File: src/rtl/cla_pkg.sv
// Shared constants and stage-geometry helpers for the pipelined carry-look-ahead adder.
package cla_pkg;

  localparam int unsigned CLA_WIDTH_DEF = 16;
  localparam int unsigned CLA_GROUP_DEF = 4;

  function automatic int unsigned cla_nstg(input int unsigned width, input int unsigned group);
    return (group == 0) ? 0 : width / group;
  endfunction

  // Bit offset of stage k's operand skew slice inside the packed skew vector.
  function automatic int unsigned cla_skew_off(input int unsigned width, input int unsigned group,
                                               input int unsigned k);
    int unsigned off;
    off = 0;
    for (int unsigned j = 0; j < k; j++) off += width - (j + 1) * group;
    return off;
  endfunction

  // Bit offset of stage k's completed-sum slice inside the packed de-skew vector.
  function automatic int unsigned cla_dskw_off(input int unsigned group, input int unsigned k);
    return group * k * (k + 1) / 2;
  endfunction

endpackage

File: src/rtl/cla_group.sv
// One combinational GROUP-bit carry-look-ahead block with group generate/propagate.
module cla_group #(
  parameter int unsigned GROUP = 4
) (
  input  logic [GROUP-1:0] a,
  input  logic [GROUP-1:0] b,
  input  logic             ci,
  output logic [GROUP-1:0] s,
  output logic             g,
  output logic             p,
  output logic             co
);

  logic [GROUP-1:0] gen;
  logic [GROUP-1:0] prop;
  logic [GROUP-1:0] c;
  logic             gacc;
  logic             pacc;

  // Every internal carry is formed from prefix generate/propagate terms and ci.
  always_comb begin
    gen  = a & b;
    prop = a ^ b;
    c    = '0;
    gacc = 1'b0;
    pacc = 1'b1;
    for (int unsigned i = 0; i < GROUP; i++) begin
      c[i] = gacc | (pacc & ci);
      gacc = gen[i] | (prop[i] & gacc);
      pacc = pacc & prop[i];
    end
    s  = prop ^ c;
    g  = gacc;
    p  = pacc;
    co = gacc | (pacc & ci);
  end

endmodule

File: src/rtl/pipelined_cla_adder.sv
// Pipelined CLA adder: one look-ahead group per stage with operand skew and sum de-skew.
// Define PIPELINED_CLA_OVERFLOW_EN to add the signed-overflow output ovf.
module pipelined_cla_adder
  import cla_pkg::*;
#(
  parameter int unsigned WIDTH = CLA_WIDTH_DEF,
  parameter int unsigned GROUP = CLA_GROUP_DEF
) (
  input  logic             clk,
  input  logic             rst,
  input  logic             in_valid,
  output logic             in_ready,
  input  logic [WIDTH-1:0] a,
  input  logic [WIDTH-1:0] b,
  input  logic             cin,
  output logic             out_valid,
  input  logic             out_ready,
  output logic [WIDTH-1:0] sum,
  output logic             cout
`ifdef PIPELINED_CLA_OVERFLOW_EN
  ,
  output logic             ovf
`endif
);

  localparam int unsigned NSTG      = cla_nstg(WIDTH, GROUP);
  localparam int unsigned SKEW_BITS = (NSTG > 1) ? cla_skew_off(WIDTH, GROUP, NSTG - 1) : 1;
  localparam int unsigned DSKW_BITS = cla_dskw_off(GROUP, NSTG);

  if (GROUP == 0 || WIDTH < GROUP || (WIDTH % GROUP) != 0) begin : g_bad_params
    $error("pipelined_cla_adder: WIDTH must be a non-zero multiple of GROUP");
  end

  logic [NSTG-1:0]      v_q, v_d;
  logic [NSTG-1:0]      c_q, c_d;
  logic [SKEW_BITS-1:0] a_sk_q, a_sk_d;
  logic [SKEW_BITS-1:0] b_sk_q, b_sk_d;
  logic [DSKW_BITS-1:0] s_dk_q, s_dk_d;
  logic                 advance;
`ifdef PIPELINED_CLA_OVERFLOW_EN
  logic                 ovf_q, ovf_d;
`endif

  if (NSTG == 1) begin : g_no_skew
    assign a_sk_d = '0;
    assign b_sk_d = '0;
  end

  // Stage k's unconsumed operands and finished sum bits live in packed per-stage slices.
  for (genvar k = 0; k < NSTG; k++) begin : g_stg
    localparam int unsigned REM  = WIDTH - (k + 1) * GROUP;
    localparam int unsigned DONE = (k + 1) * GROUP;
    localparam int unsigned DOFF = cla_dskw_off(GROUP, k);

    logic [GROUP-1:0] ga, gb, gs;
    logic             gci, gg, gp, gco;

    if (k == 0) begin : g_src_port
      assign ga = a[GROUP-1:0];
      assign gb = b[GROUP-1:0];
      assign gci = cin;
      if (REM > 0) begin : g_fwd
        assign a_sk_d[0 +: REM] = a[WIDTH-1:GROUP];
        assign b_sk_d[0 +: REM] = b[WIDTH-1:GROUP];
      end
      assign s_dk_d[DOFF +: DONE] = gs;
      assign v_d[k] = in_valid;
    end else begin : g_src_stage
      localparam int unsigned POFF  = cla_skew_off(WIDTH, GROUP, k - 1);
      localparam int unsigned PDOFF = cla_dskw_off(GROUP, k - 1);
      assign ga = a_sk_q[POFF +: GROUP];
      assign gb = b_sk_q[POFF +: GROUP];
      assign gci = c_q[k-1];
      if (REM > 0) begin : g_fwd
        localparam int unsigned OFF = cla_skew_off(WIDTH, GROUP, k);
        assign a_sk_d[OFF +: REM] = a_sk_q[POFF + GROUP +: REM];
        assign b_sk_d[OFF +: REM] = b_sk_q[POFF + GROUP +: REM];
      end
      assign s_dk_d[DOFF +: DONE] = {gs, s_dk_q[PDOFF +: k * GROUP]};
      assign v_d[k] = v_q[k-1];
    end

    cla_group #(.GROUP(GROUP)) u_grp (
      .a (ga),
      .b (gb),
      .ci(gci),
      .s (gs),
      .g (gg),
      .p (gp),
      .co(gco)
    );

    assign c_d[k] = gco;

    always_comb begin
      assert (gco == (gg | (gp & gci)));
    end

`ifdef PIPELINED_CLA_OVERFLOW_EN
    if (k == NSTG - 1) begin : g_ovf
      // Carry into the MSB is recovered from the MSB sum bit and its operands.
      assign ovf_d = gco ^ (ga[GROUP-1] ^ gb[GROUP-1] ^ gs[GROUP-1]);
    end
`endif
  end

  assign advance  = !out_valid || out_ready;
  assign in_ready = advance;

  always_ff @(posedge clk or posedge rst) begin
    if (rst) begin
      v_q    <= '0;
      c_q    <= '0;
      a_sk_q <= '0;
      b_sk_q <= '0;
      s_dk_q <= '0;
`ifdef PIPELINED_CLA_OVERFLOW_EN
      ovf_q  <= 1'b0;
`endif
    end else if (advance) begin
      v_q    <= v_d;
      c_q    <= c_d;
      a_sk_q <= a_sk_d;
      b_sk_q <= b_sk_d;
      s_dk_q <= s_dk_d;
`ifdef PIPELINED_CLA_OVERFLOW_EN
      ovf_q  <= ovf_d;
`endif
    end
  end

  assign out_valid = v_q[NSTG-1];
  assign cout      = c_q[NSTG-1];
  assign sum       = s_dk_q[DSKW_BITS-1 -: WIDTH];
`ifdef PIPELINED_CLA_OVERFLOW_EN
  assign ovf       = ovf_q;
`endif

endmodule

File: config.mk
export PLATFORM = asap7
export DESIGN_NAME = pipelined_cla_adder
export DESIGN_NICKNAME = d
export VERILOG_FILES = /design/src/rtl/cla_pkg.sv /design/src/rtl/cla_group.sv /design/src/rtl/pipelined_cla_adder.sv
export SDC_FILE = /design/constraint.sdc
export NUM_CORES = 1
export LEC_CHECK = 0
export ABC_AREA = 1
export BUFFER_PORTS_ARGS = -buffer_cell BUFx3_ASAP7_75t_R
export CAP_MARGIN = 10
export CELL_PAD_IN_SITES_DETAIL_PLACEMENT = 1
export CELL_PAD_IN_SITES_GLOBAL_PLACEMENT = 1
export CORE_MARGIN = 1
export CORE_UTILIZATION = 44
export CORNER = TC
export DETAILED_ROUTE_END_ITERATION = 10
export PLACE_DENSITY_LB_ADDON = 0.1
export SETUP_SLACK_MARGIN = 20.0
export SLEW_MARGIN = 5
export SYNTH_ARGS = -nofsm -noshare
export SYNTH_HDL_FRONTEND = slang
export SYNTH_HIERARCHICAL = 1
export SYNTH_MINIMUM_KEEP_SIZE = 0
export SYNTH_SLANG_ARGS = --single-unit
File: constraint.sdc
# times in ps, capacitances in fF
create_clock -name clk -period 300 [get_ports clk]
set_input_delay 45 -clock clk [delete_from_list [all_inputs] [get_ports clk]]
set_output_delay 45 -clock clk [all_outputs]
set_load 5 [all_outputs]
; ---- Word level (Yosys, flattened, before mapping)
; Cells that the tools add are included.
[totals]
regBits = 96
latchBits = 0
mem_bits_rw = 0
romBits = 0
inputBits = 37
output_inout_bits = 19
mem_count = 0
[classes]
n_addsub = 0
n_mul = 0
div = 0
order_cmp = 0
eq_ne = 0
shift = 0
mux = 0
n_bitwise = 80
reduce_logical = 2
[op_table]
columns = cell, count
row1 = 1-bit AND, 40
row2 = 4-bit XOR, 8
row3 = 1-bit OR, 28
row4 = 4-bit AND, 4
row5 = 1-bit logical NOT, 1
row6 = 1-bit logical OR, 1

; ---- Depth between registers and ports, before layout
; Gate-level depths: netlist of the first run.
[depth]
word_depth = 8
depth_mapped = 9

; ---- Hierarchy
; The synthesis of the first run kept the hierarchy.
[by_module_without_submodules]
columns = module, instances, cells_per_inst, area_per_inst_um2, seq_area_each_um2
row1 = pipelined_cla_adder, 1, 485, 69.838, 36.392
row2 = cla_group, 4, 30, 3.237, 0.000

; ---- Least setup slack after synthesis of the first run
; OpenSTA, ideal clock, no wires.
[synth_path]
path_kind = reg-to-reg
startpoint = reg b_sk_q[1]
endpoint = reg s_dk_q[11]
setup_time_ps = 26.9
arrival_ps = 256.7
required_time_ps = 273.1
slack_ps = 16.3
stages_incl_launch_ff = 10
n_path_buf = 0
period_less_slack_ps = 283.7
cell_sequence = DFFASRHQNx1 > INVx1 > XOR2x1 > NAND2x2 > NOR2x2 > NAND2x1 > AND2x4 > FAx1 > OAI21x1 > OAI21x1
[synth_via]
elab_chain_len = 7
elab_cells_between_ends = 11
cone_classes = bitwise (11)
[synth_rtl]
columns = item, line
row1 = start: declaration, pipelined_cla_adder.sv:37  ; logic [SKEW_BITS-1:0] b_sk_q, b_sk_d;
row2 = start signal: assignment, pipelined_cla_adder.sv:124  ; b_sk_q <= b_sk_d;
row3 = 4-bit XOR, cla_group.sv:23  ; prop = a ^ b;
row4 = 1-bit AND, cla_group.sv:29  ; gacc = gen[i] | (prop[i] & gacc);
row5 = 1-bit OR, cla_group.sv:29
row6 = 1-bit AND, cla_group.sv:29
row7 = 1-bit OR, cla_group.sv:29
row8 = 1-bit OR *, cla_group.sv:28  ; c[i] = gacc | (pacc & ci);
row9 = 4-bit XOR *, cla_group.sv:32  ; s = prop ^ c;
row10 = named net g_stg[1].gs[3], pipelined_cla_adder.sv:55  ; logic [GROUP-1:0] ga, gb, gs;
row11 = end signal: assignment, pipelined_cla_adder.sv:125  ; s_dk_q <= s_dk_d;
row12 = end: declaration, pipelined_cla_adder.sv:38  ; logic [DSKW_BITS-1:0] s_dk_q, s_dk_d;
; Mark *: on every way through the listed nets, which the timed path passes. The rest lies on a longest branch.
; A chain may end at the register's enable or synchronous reset.

; ---- Final worst setup path of the first run
[layout_path]
startpoint = reg v_q[3]
endpoint = out out_valid
[layout_lines]
columns = item, line
row1 = start: declaration, pipelined_cla_adder.sv:34  ; logic [NSTG-1:0] v_q, v_d;
row2 = start signal: assignment, pipelined_cla_adder.sv:121  ; v_q <= v_d;
row3 = end: declaration, pipelined_cla_adder.sv:16  ; output logic out_valid,
; No word-level cell between the ends.

==> results of run 1 <==
timing repair:
| item | 4_1_cts | 5_1_grt |
|---|---|---|
| gates resized for setup | 9 | 13 |
| setup buffers | 7 | 14 |
| gates cloned | 1 | 1 |
| hold endpoints to repair | 25 | 0 |
| hold buffers | 25 | 0 |
| pin swaps | 6 | 8 |
| endpoints found under the setup margin | 5 | 5 |
layer usage:
layer | vias to the layer above | wire length (um)
M4 | 29 | 76
M5 | 0 | 27
M2 | 2747 | 564
M7 | - | 0
M1 | 1947 | -
M3 | 147 | 732
M6 | 0 | 0
worst max-delay path by stage:
stage / cells after the start / to
final: 4 / out_valid
after detailed placement: 9 / s_dk_q[11]
after floorplan: 9 / s_dk_q[11]
after global routing: 9 / s_dk_q[11]
after global placement: 9 / s_dk_q[11]
after CTS: 4 / out_valid
sequential cells by signal, summed over array words and instances, names as in the netlist:
signal and flops:
b_sk_q 24, v_q 4, s_dk_q 40, c_q 4, a_sk_q 24
worst max-delay path, stage by stage, from the launching register on:
cell,delay [ps]
DFFASRHQNx1,65
BUFx3,30
BUFx24,30
INVx5,12
BUFx6f,19
power by group:
| part | total [W] | internal (W) | switching, W |
|---|---|---|---|
| Sequential | 0.000685 | 0.000599 | 0.0000862 |
| Combinational | 0.00124 | 0.000494 | 0.000748 |
| Clock | 0.000239 | 0.000117 | 0.000122 |
layout make-up:
| class | count | area, um2 | area share (%) |
|---|---|---|---|
| clock buffer | 14 | 1.85 | 1.90 |
| clock inverter | 1 | 0.0729 | 0.0748 |
| inverter | 126 | 5.83 | 5.98 |
| multi-input combinational | 314 | 35.3 | 36.2 |
| sequential | 96 | 36.4 | 37.3 |
| tap | 98 | 2.86 | 2.93 |
| tie | 96 | 4.20 | 4.31 |
| timing repair buffer | 115 | 11.0 | 11.3 |
stage by stage:
step / power [W] / instance area (um2) / utilization (%) / instances
final: 0.00217 / 97.5 / 54.6 / 860
after floorplan: 0.00170 / 85.2 / - / 680
after detailed placement: 0.00184 / 90.8 / 50.8 / 797
after global placement: 0.00181 / 90.8 / 50.8 / 797
after CTS: 0.00212 / 95.6 / 53.6 / 845
after global routing: 0.00226 / 97.5 / 54.6 / 860
==> flow_metrics.py, run 1 <==
metrics = {
    "global_route": {
        "grt_pass1_vias": 5053,
        "grt.busiest_layer": "M2",
        "m2_usage_pct": 17.0,
        "grt_max_degree": 97,
        "gr-total-overflow": 0,
        "grt.m3_usage_pct": 15.5,
        "grt_pass1_wl_um": 2390,
        "grtUsagem4_pct": 2.23,
        "grt_usage_pct": 7.48,
    },
    "min_path": {
        "hp-class": "input pin to async pin",
    },
    "sta": {
        "worst_pin_slew_ps": 232,
        "fmax_mhz": 3600,
        "hold_viol": 0,
        "post-route-min-period_ps": 278,
        "rsz0062_at_grt": "true",
        "slew_headroom_pct": 27.6,
        "maxSlewViolCount": 0,
        "fin_hold_ws_ps": 1.93,
        "fin_skew_ps": 4.52,
        "setup_slack_ps": 22.2,
        "fin_crit_sh_pct": 92.6,
        "setup_tns_ps": 0,
        "setup-violations-final": 0,
    },
    "die": {
        "row_count": 49,
        "fp.coreArea_um2": 179,
        "die_area_um2": 242,
        "ios": 56,
        "die_h_um": 15.6,
        "initial_core_util_pct": 45.4,
        "die_x_um": 15.6,
    },
    "final_layout": {
        "final_common_cell": "OAI21x1",
        "fill_cells": 1262,
        "synthToLayoutAreaGrowth_pct": 20.3,
        "insertedDiodeCount": 0,
        "drive_gt1_share_pct": 21.8,
        "nNetsFinal": 803,
        "final_cell_mix": "OAI21x1 (144), NAND2x1 (113), INVx1 (111)",
    },
    "worst_setup_path": {
        "crit_required_ps": 255,
        "r2r-end": "s_dk_q[11]",
        "reg2reg_depth": 9,
        "start_kind": "flop",
        "rrSetupSlack_ps": 23,
        "critPathKind": "flop to primary output",
        "cp-end-kind": "primary output",
        "arrival_ps": 233,
        "r2r-start": "b_sk_q[1]",
        "critPathLaunch": "v_q[3]",
        "path_max_fanout": 24,
    },
    "placement": {
        "dp_hpwl_um": 903,
        "port_buffers": 55,
        "pre_cts_slack_ps": 8.88,
        "place.gp.congestion": 0.515,
    },
    "cts": {
        "cts_max_level": 3,
        "clk_pin_slew_ps": 28,
        "cts_root_buf": "BUFx4",
        "clock_path_buffers": 2,
        "clk_latency_ps": 66,
        "clock_sinks": 96,
        "numCtsBuffers": 9,
        "cts_tree": "built",
    },
    "route": {
        "drtIter0Drc": 74,
        "ant_nets": 0,
        "viasPerCell": 5.66,
        "wl_per_cell_um": 1.63,
        "wl_um": 1400,
        "route.vias.total": 4870,
        "drtPass1Iterations": 3,
        "drc_errors": 0,
    },
    "synth": {
        "syn_area_um2": 81.0,
        "avgSynthCellArea_um2": 0.139,
        "syn_inst": 585,
        "ys_warn_count": 36,
    },
    "flow_run": {
        "drv_cap": 0,
    },
    "pwr": {
        "leakage_nw": 60.1,
        "power_density_nw_per_um2": 22200,
        "ir_worst_vdd_v": 0.00683,
    },
    "status": {
        "outcome": "finished, final reports clean",
    },
}
Power figures use the tool's default switching activity.
==> run 2, diff against run 1 <==
--- a/config.mk
+++ b/config.mk
@@ -19,6 +19,4 @@
 export SLEW_MARGIN = 5
 export SYNTH_ARGS = -nofsm -noshare
 export SYNTH_HDL_FRONTEND = slang
-export SYNTH_HIERARCHICAL = 1
-export SYNTH_MINIMUM_KEEP_SIZE = 0
 export SYNTH_SLANG_ARGS = --single-unit
==> flow_metrics.py, run 2 <==
metrics = {
    "synth": {
        "async_flop_share_pct": 100,
        "yosys.area.top_type_share_pct": 55.7,
        "avgSynthCellArea_um2": 0.158,
        "synthFlopType": "DFFASRHQNx1",
        "netlist_top_cells_count": "DFFASRHQNx1 (96), AO21x1 (95), INVx1 (51), NOR2x1 (51), OAI21x1 (33)",
        "synth-seq-area-share_pct": 55.7,
        "ys_warn_count": 1,
        "synth.most_common_cell": "DFFASRHQNx1",
        "syn_area_um2": 65.3,
        "syn_inst": 413,
        "synth.largest_area_cell": "DFFASRHQNx1",
        "ys_seq_elements": 96,
        "synthTopCellsByArea": "DFFASRHQNx1 (56%), AO21x1 (13%), NOR2x1 (6.8%)",
        "synth_cell_types": 20,
    },
    "worst_setup_path": {
        "critPathTopFamily": "buffers and inverters",
        "crit_required_ps": 255,
        "arrival_ps": 225,
        "reg2reg_depth": 7,
        "cp-end-kind": "primary output",
        "r2r-start": "b_sk_q[12]",
        "critPathKind": "flop to primary output",
        "cpMostUsedCell": "BUFx3",
        "r2r-end": "s_dk_q[23]",
        "worstPathBufferInverterCount": 3,
        "start_kind": "flop",
        "path_cells": "INVx1 -> BUFx3 -> BUFx3",
        "slowest_delay_ps": 65,
        "path_max_fanout": 19,
        "crit_path_top_delay_cell": "DFFASRHQNx1",
        "rrSetupSlack_ps": 42,
    },
    "final_layout": {
        "top_register": "s_dk_q",
        "final_util_pct": 54.4,
        "synthToLayoutAreaGrowth_pct": 20.3,
        "fin_area_um2": 78.5,
        "nNetsFinal": 622,
        "fill_cells": 992,
        "final_cell_mix": "DFFASRHQNx1 (96), TIEHIx1 (96), AO21x1 (95)",
        "top_regs": "s_dk_q: 40 flops, a_sk_q: 24 flops, b_sk_q: 24 flops",
        "insertedDiodeCount": 0,
        "drive_gt1_share_pct": 23.0,
        "largest_reg_flops": 40,
    },
    "cts": {
        "clock_sinks": 96,
        "cts_tree": "built",
        "clk_pin_slew_ps": 27,
        "numCtsBuffers": 9,
        "cts_root_buf": "BUFx4",
        "cts_max_level": 3,
        "clock_path_buffers": 2,
        "clk_latency_ps": 66,
    },
    "sta": {
        "slew_headroom_pct": 59.1,
        "hold_viol": 0,
        "fin_crit_sh_pct": 90.0,
        "maxSlewViolCount": 0,
        "worst_pin_slew_ps": 131,
        "setup-violations-final": 0,
        "rsz0062_at_grt": "false",
        "fin_skew_ps": 4.85,
        "setup_tns_ps": 0,
        "post-route-min-period_ps": 270,
        "fmax_mhz": 3710,
    },
    "die": {
        "fp.coreArea_um2": 144,
        "initial_core_util_pct": 45.2,
        "die_h_um": 14.2,
        "die_area_um2": 201,
        "ios": 56,
        "row_count": 44,
        "die_x_um": 14.2,
    },
    "route": {
        "ant_nets": 0,
        "wl_m3_um": 590,
        "route.m4.wl_um": 66,
        "drtIter0Drc": 119,
        "wl_um": 1120,
        "drt-m2-wl_um": 416,
        "drc_errors": 0,
        "viasPerCell": 5.90,
        "drtPass1Iterations": 3,
        "top_layer_used": "M5",
        "route.vias.total": 3929,
        "wl_per_cell_um": 1.68,
    },
    "placement": {
        "port_buffers": 55,
        "dp_hpwl_um": 798,
        "placed_area_um2": 74.6,
        "place.gp.congestion": 0.522,
    },
    "pwr": {
        "ir_worst_vdd_v": 0.00479,
        "power_density_nw_per_um2": 21600,
        "leakage_nw": 46.2,
    },
    "global_route": {
        "grt_usage_pct": 7.49,
        "gr-total-overflow": 0,
        "grt_pass1_vias": 4075,
        "grt_pass1_wl_um": 1910,
        "grt_max_degree": 59,
    },
    "min_path": {
        "hold_start": "out_ready",
        "hp-class": "input pin to flop",
        "hold_path_end": "s_dk_q[9]",
        "worst_hold_path.num_cells": 3,
    },
    "flow_run": {
        "drv_cap": 0,
    },
    "status": {
        "outcome": "finished, final reports clean",
    },
}
-- run 2: routing by layer --
| metal | GRT usage, % | vias up |
|---|---|---|
| M1 | - | 1498 |
| M2 | 15.7 | 2250 |
| M3 | 15.7 | 137 |
| M4 | 2.13 | 44 |
| M5 | 3.05 | 0 |
| M6 | 0 | 0 |
| M7 | 0 | - |
-- run 2: power breakdown --
part	internal [W]	switching [W]	total [W]	leakage, nW
Combinational	0.000346	0.000390	0.000737	27.2
Clock	0.000104	0.000125	0.000229	2.34
Sequential	0.000599	0.000135	0.000734	16.7
Total	0.00105	0.000650	0.00170	46.2
-- run 2: metrics by stage --
stage	power, W	worst slack [ps]	hold slack [ps]	instances
6_report	0.00170	30.1	5.64	666
5_1_grt	0.00177	20.2	1.42	666
3_3_place_gp	0.00146	51.8	56.3	622
4_1_cts	0.00171	24.8	2.83	666
3_5_place_dp	0.00148	45.3	56.7	622
2_1_floorplan	0.00139	60.1	52.9	508
-- run 2: area by class of cell --
| cell class | instances | area, um2 | share of cell area (%) |
|---|---|---|---|
| clock buffers | 13 | 1.60 | 2.04 |
| well taps | 88 | 2.57 | 3.27 |
| tie cells | 96 | 4.20 | 5.35 |
| inverters | 52 | 2.36 | 3.01 |
| multi-input cells | 225 | 23.1 | 29.4 |
| flip-flops and latches | 96 | 36.4 | 46.3 |
| repair buffers | 93 | 8.05 | 10.2 |
| clock inverters | 3 | 0.248 | 0.316 |
-- run 2: how the worst max path moves through the flow --
stage	startpoint	endpoint	cells past startpoint
after global routing	v_q[3]	in_ready	4
after global placement	b_sk_q[20]	s_dk_q[39]	7
after detailed placement	b_sk_q[20]	s_dk_q[39]	7
after floorplan	b_sk_q[12]	s_dk_q[23]	7
after CTS	v_q[3]	in_ready	4
final	v_q[3]	out_valid	3
-- run 2: timing repair --
action | CTS | global route
setup endpoints to repair | 2 | 1
hold buffers | 26 | 0
endpoints found under the hold margin | 37 | 0
setup buffers | 2 | 0
resized for setup | 0 | 2
-- run 2: kinds of logic (layout without fill, tap and decap cells) --
logic type / count (synthesis) / after routing / synth area share, %
compound gates: 137 / 137 / 20.5
xor+xnor: 8 / 8 / 1.97
fa+ha+maj: 12 / 12 / 3.75
buf+inv: 91 / 161 / 8.78
flops: 96 / 96 / 55.7
other cells: 1 / 96 / 0.0670
simple gates: 68 / 68 / 9.20
-- run 2: tightest hold or removal path, delay by kind of cell --
| kind | cells | cell delay [ps] |
|---|---|---|
| AOI/OAI and AO/OA | 1 | 8 |
| and+or+nand+nor | 1 | 18 |
| buffers and inverters | 1 | 17 |
==> run 3, diff against run 2 <==
--- a/config.mk
+++ b/config.mk
@@ -11,7 +11,7 @@
 export CELL_PAD_IN_SITES_DETAIL_PLACEMENT = 1
 export CELL_PAD_IN_SITES_GLOBAL_PLACEMENT = 1
 export CORE_MARGIN = 1
-export CORE_UTILIZATION = 44
+export CORE_UTILIZATION = 50
 export CORNER = TC
 export DETAILED_ROUTE_END_ITERATION = 10
 export PLACE_DENSITY_LB_ADDON = 0.1
==> constraint.sdc (replaced) <==
# times in ps, capacitances in fF
create_clock -name clk -period 320 [get_ports clk]
set_input_delay 48 -clock clk [delete_from_list [all_inputs] [get_ports clk]]
set_output_delay 48 -clock clk [all_outputs]
set_load 5 [all_outputs]
==> flow_metrics.py, run 3 (synthesis gave the netlist of run 2 again) <==
metrics = {
    "sta": {
        "setup_tns_ps": 0,
        "fin_crit_sh_pct": 90.4,
        "worst_pin_slew_ps": 132,
        "fmax_mhz": 3460,
        "rsz0062_at_grt": "false",
        "maxSlewViolCount": 0,
        "fin_skew_ps": 4.35,
        "post-route-min-period_ps": 289,
        "hold_viol": 0,
        "setup-violations-final": 0,
        "setup_slack_ps": 30.6,
        "slew_headroom_pct": 58.9,
    },
    "status": {
        "outcome": "finished, final reports clean",
    },
    "route": {
        "wl_m3_um": 568,
        "route.m4.wl_um": 75,
        "route.vias.total": 4089,
        "viasPerCell": 6.17,
        "wl_um": 1120,
        "drtIter0Drc": 146,
        "ant_nets": 0,
        "drc_errors": 0,
        "wl_per_cell_um": 1.68,
        "drt-m2-wl_um": 423,
        "drtPass1Iterations": 2,
    },
    "pwr": {
        "leakage_nw": 46.5,
        "power_density_nw_per_um2": 20300,
        "ir_worst_vdd_v": 0.00583,
        "p_total_w": 0.00160,
    },
    "die": {
        "initial_core_util_pct": 50.5,
        "die_area_um2": 180,
        "die_h_um": 13.4,
        "ios": 56,
        "fp.coreArea_um2": 129,
        "die_x_um": 13.4,
        "row_count": 42,
    },
    "final_layout": {
        "seq_area_um2": 36.4,
        "final_util_pct": 60.9,
        "top_register": "s_dk_q",
        "final_cell_mix": "DFFASRHQNx1 (96), TIEHIx1 (96), AO21x1 (95)",
        "multi_input_area_um2": 23.1,
        "drive_gt1_share_pct": 23.1,
        "top_regs": "s_dk_q: 40 flops, a_sk_q: 24 flops, b_sk_q: 24 flops",
        "fill_cells": 905,
        "nNetsFinal": 623,
        "largest_reg_flops": 40,
        "synthToLayoutAreaGrowth_pct": 20.5,
        "insertedDiodeCount": 0,
    },
    "cts": {
        "clk_latency_ps": 65,
        "numCtsBuffers": 9,
        "cts_tree": "built",
        "cts_root_buf": "BUFx4",
        "clock_path_buffers": 2,
        "clock_sinks": 96,
        "cts_max_level": 3,
        "clk_pin_slew_ps": 27,
    },
    "worst_setup_path": {
        "start_kind": "flop",
        "reg2reg_depth": 7,
        "rrSetupSlack_ps": 51,
        "arrival_ps": 241,
        "r2r-start": "b_sk_q[0]",
        "path_max_fanout": 28,
        "cp-end-kind": "primary output",
        "crit_required_ps": 272,
        "critPathKind": "flop to primary output",
        "critPathLaunch": "v_q[3]",
        "r2r-end": "s_dk_q[11]",
    },
    "placement": {
        "place.gp.congestion": 0.519,
        "port_buffers": 55,
        "pre_cts_slack_ps": 57.8,
        "dp_hpwl_um": 782,
    },
    "global_route": {
        "grt_usage_pct": 8.18,
        "grt_pass1_wl_um": 1890,
        "grt_max_degree": 59,
        "gr-total-overflow": 0,
        "grt_pass1_vias": 4004,
    },
    "min_path": {
        "hp-class": "input pin to flop",
        "hold_start": "out_ready",
        "worst_hold_path.num_cells": 3,
        "hold_path_end": "s_dk_q[21]",
    },
    "flow_run": {
        "drv_cap": 0,
    },
}
-- run 3: changes by cell type in the layout (fill, tap and decap cells not counted) --
cell    change
BUFx10      -1
BUFx2       +1
BUFx3       -1
BUFx4f      +1
BUFx6f      +1
BUFx8       +2
INVx4       -2
-- run 3: critical path, cell delays in order, from the launching register on --
cell,delay [ps]
DFFASRHQNx1,76
NOR2x2,27
INVx5,30
BUFx3,35
-- run 3: area by class of cell --
| class | instances | area share [%] |
|---|---|---|
| sequential | 96 | 46.3 |
| multi-input combinational | 225 | 29.4 |
| timing repair buffer | 94 | 10.5 |
| tie | 96 | 5.34 |
| tap | 84 | 3.11 |
| inverter | 52 | 3.00 |
| clock buffer | 15 | 2.32 |
| clock inverter | 1 | 0.0927 |
-- run 3: worst max path at each step --
stage	cells after the start	slack [ps]	endpoint
global route	3	20	in_ready
detailed placement	7	58	s_dk_q[11]
floorplan	7	80	s_dk_q[23]
global placement	7	64	s_dk_q[11]
CTS	3	27	in_ready
finish	3	31	in_ready
-- run 3: timing repair --
item | in CTS | in global routing
hold buffers | 25 | 1
setup buffers | 1 | 1
setup endpoints to repair | 1 | 2
pin swaps | 0 | 0
gates resized for setup | 1 | 2
endpoints found under the hold margin | 25 | 4
-- run 3: layer usage --
layer	up-vias	GRT usage [%]	share of wire, %
M7	-	0	0
M6	0	0	0
M5	0	3.46	4.4
M4	52	2.00	6.7
M3	184	16.6	51
M2	2354	18.2	38
M1	1499	-	-
-- run 3: metrics by stage --
stage	area, um2	hold slack [ps]	cells
final	78.6	10.4	663
after global routing	78.6	6.61	663
after CTS	78.4	2.37	661
after detailed placement	74.6	56.6	619
after global placement	74.6	56.1	619
after floorplan	69.5	54.7	508
-- run 3: power by group --
part | internal (W) | leakage (nW) | switching [W] | total (W)
Clock | 0.000105 | 2.38 | 0.000112 | 0.000217
Sequential | 0.000562 | 16.7 | 0.000129 | 0.000691
Combinational | 0.000327 | 27.5 | 0.000365 | 0.000692
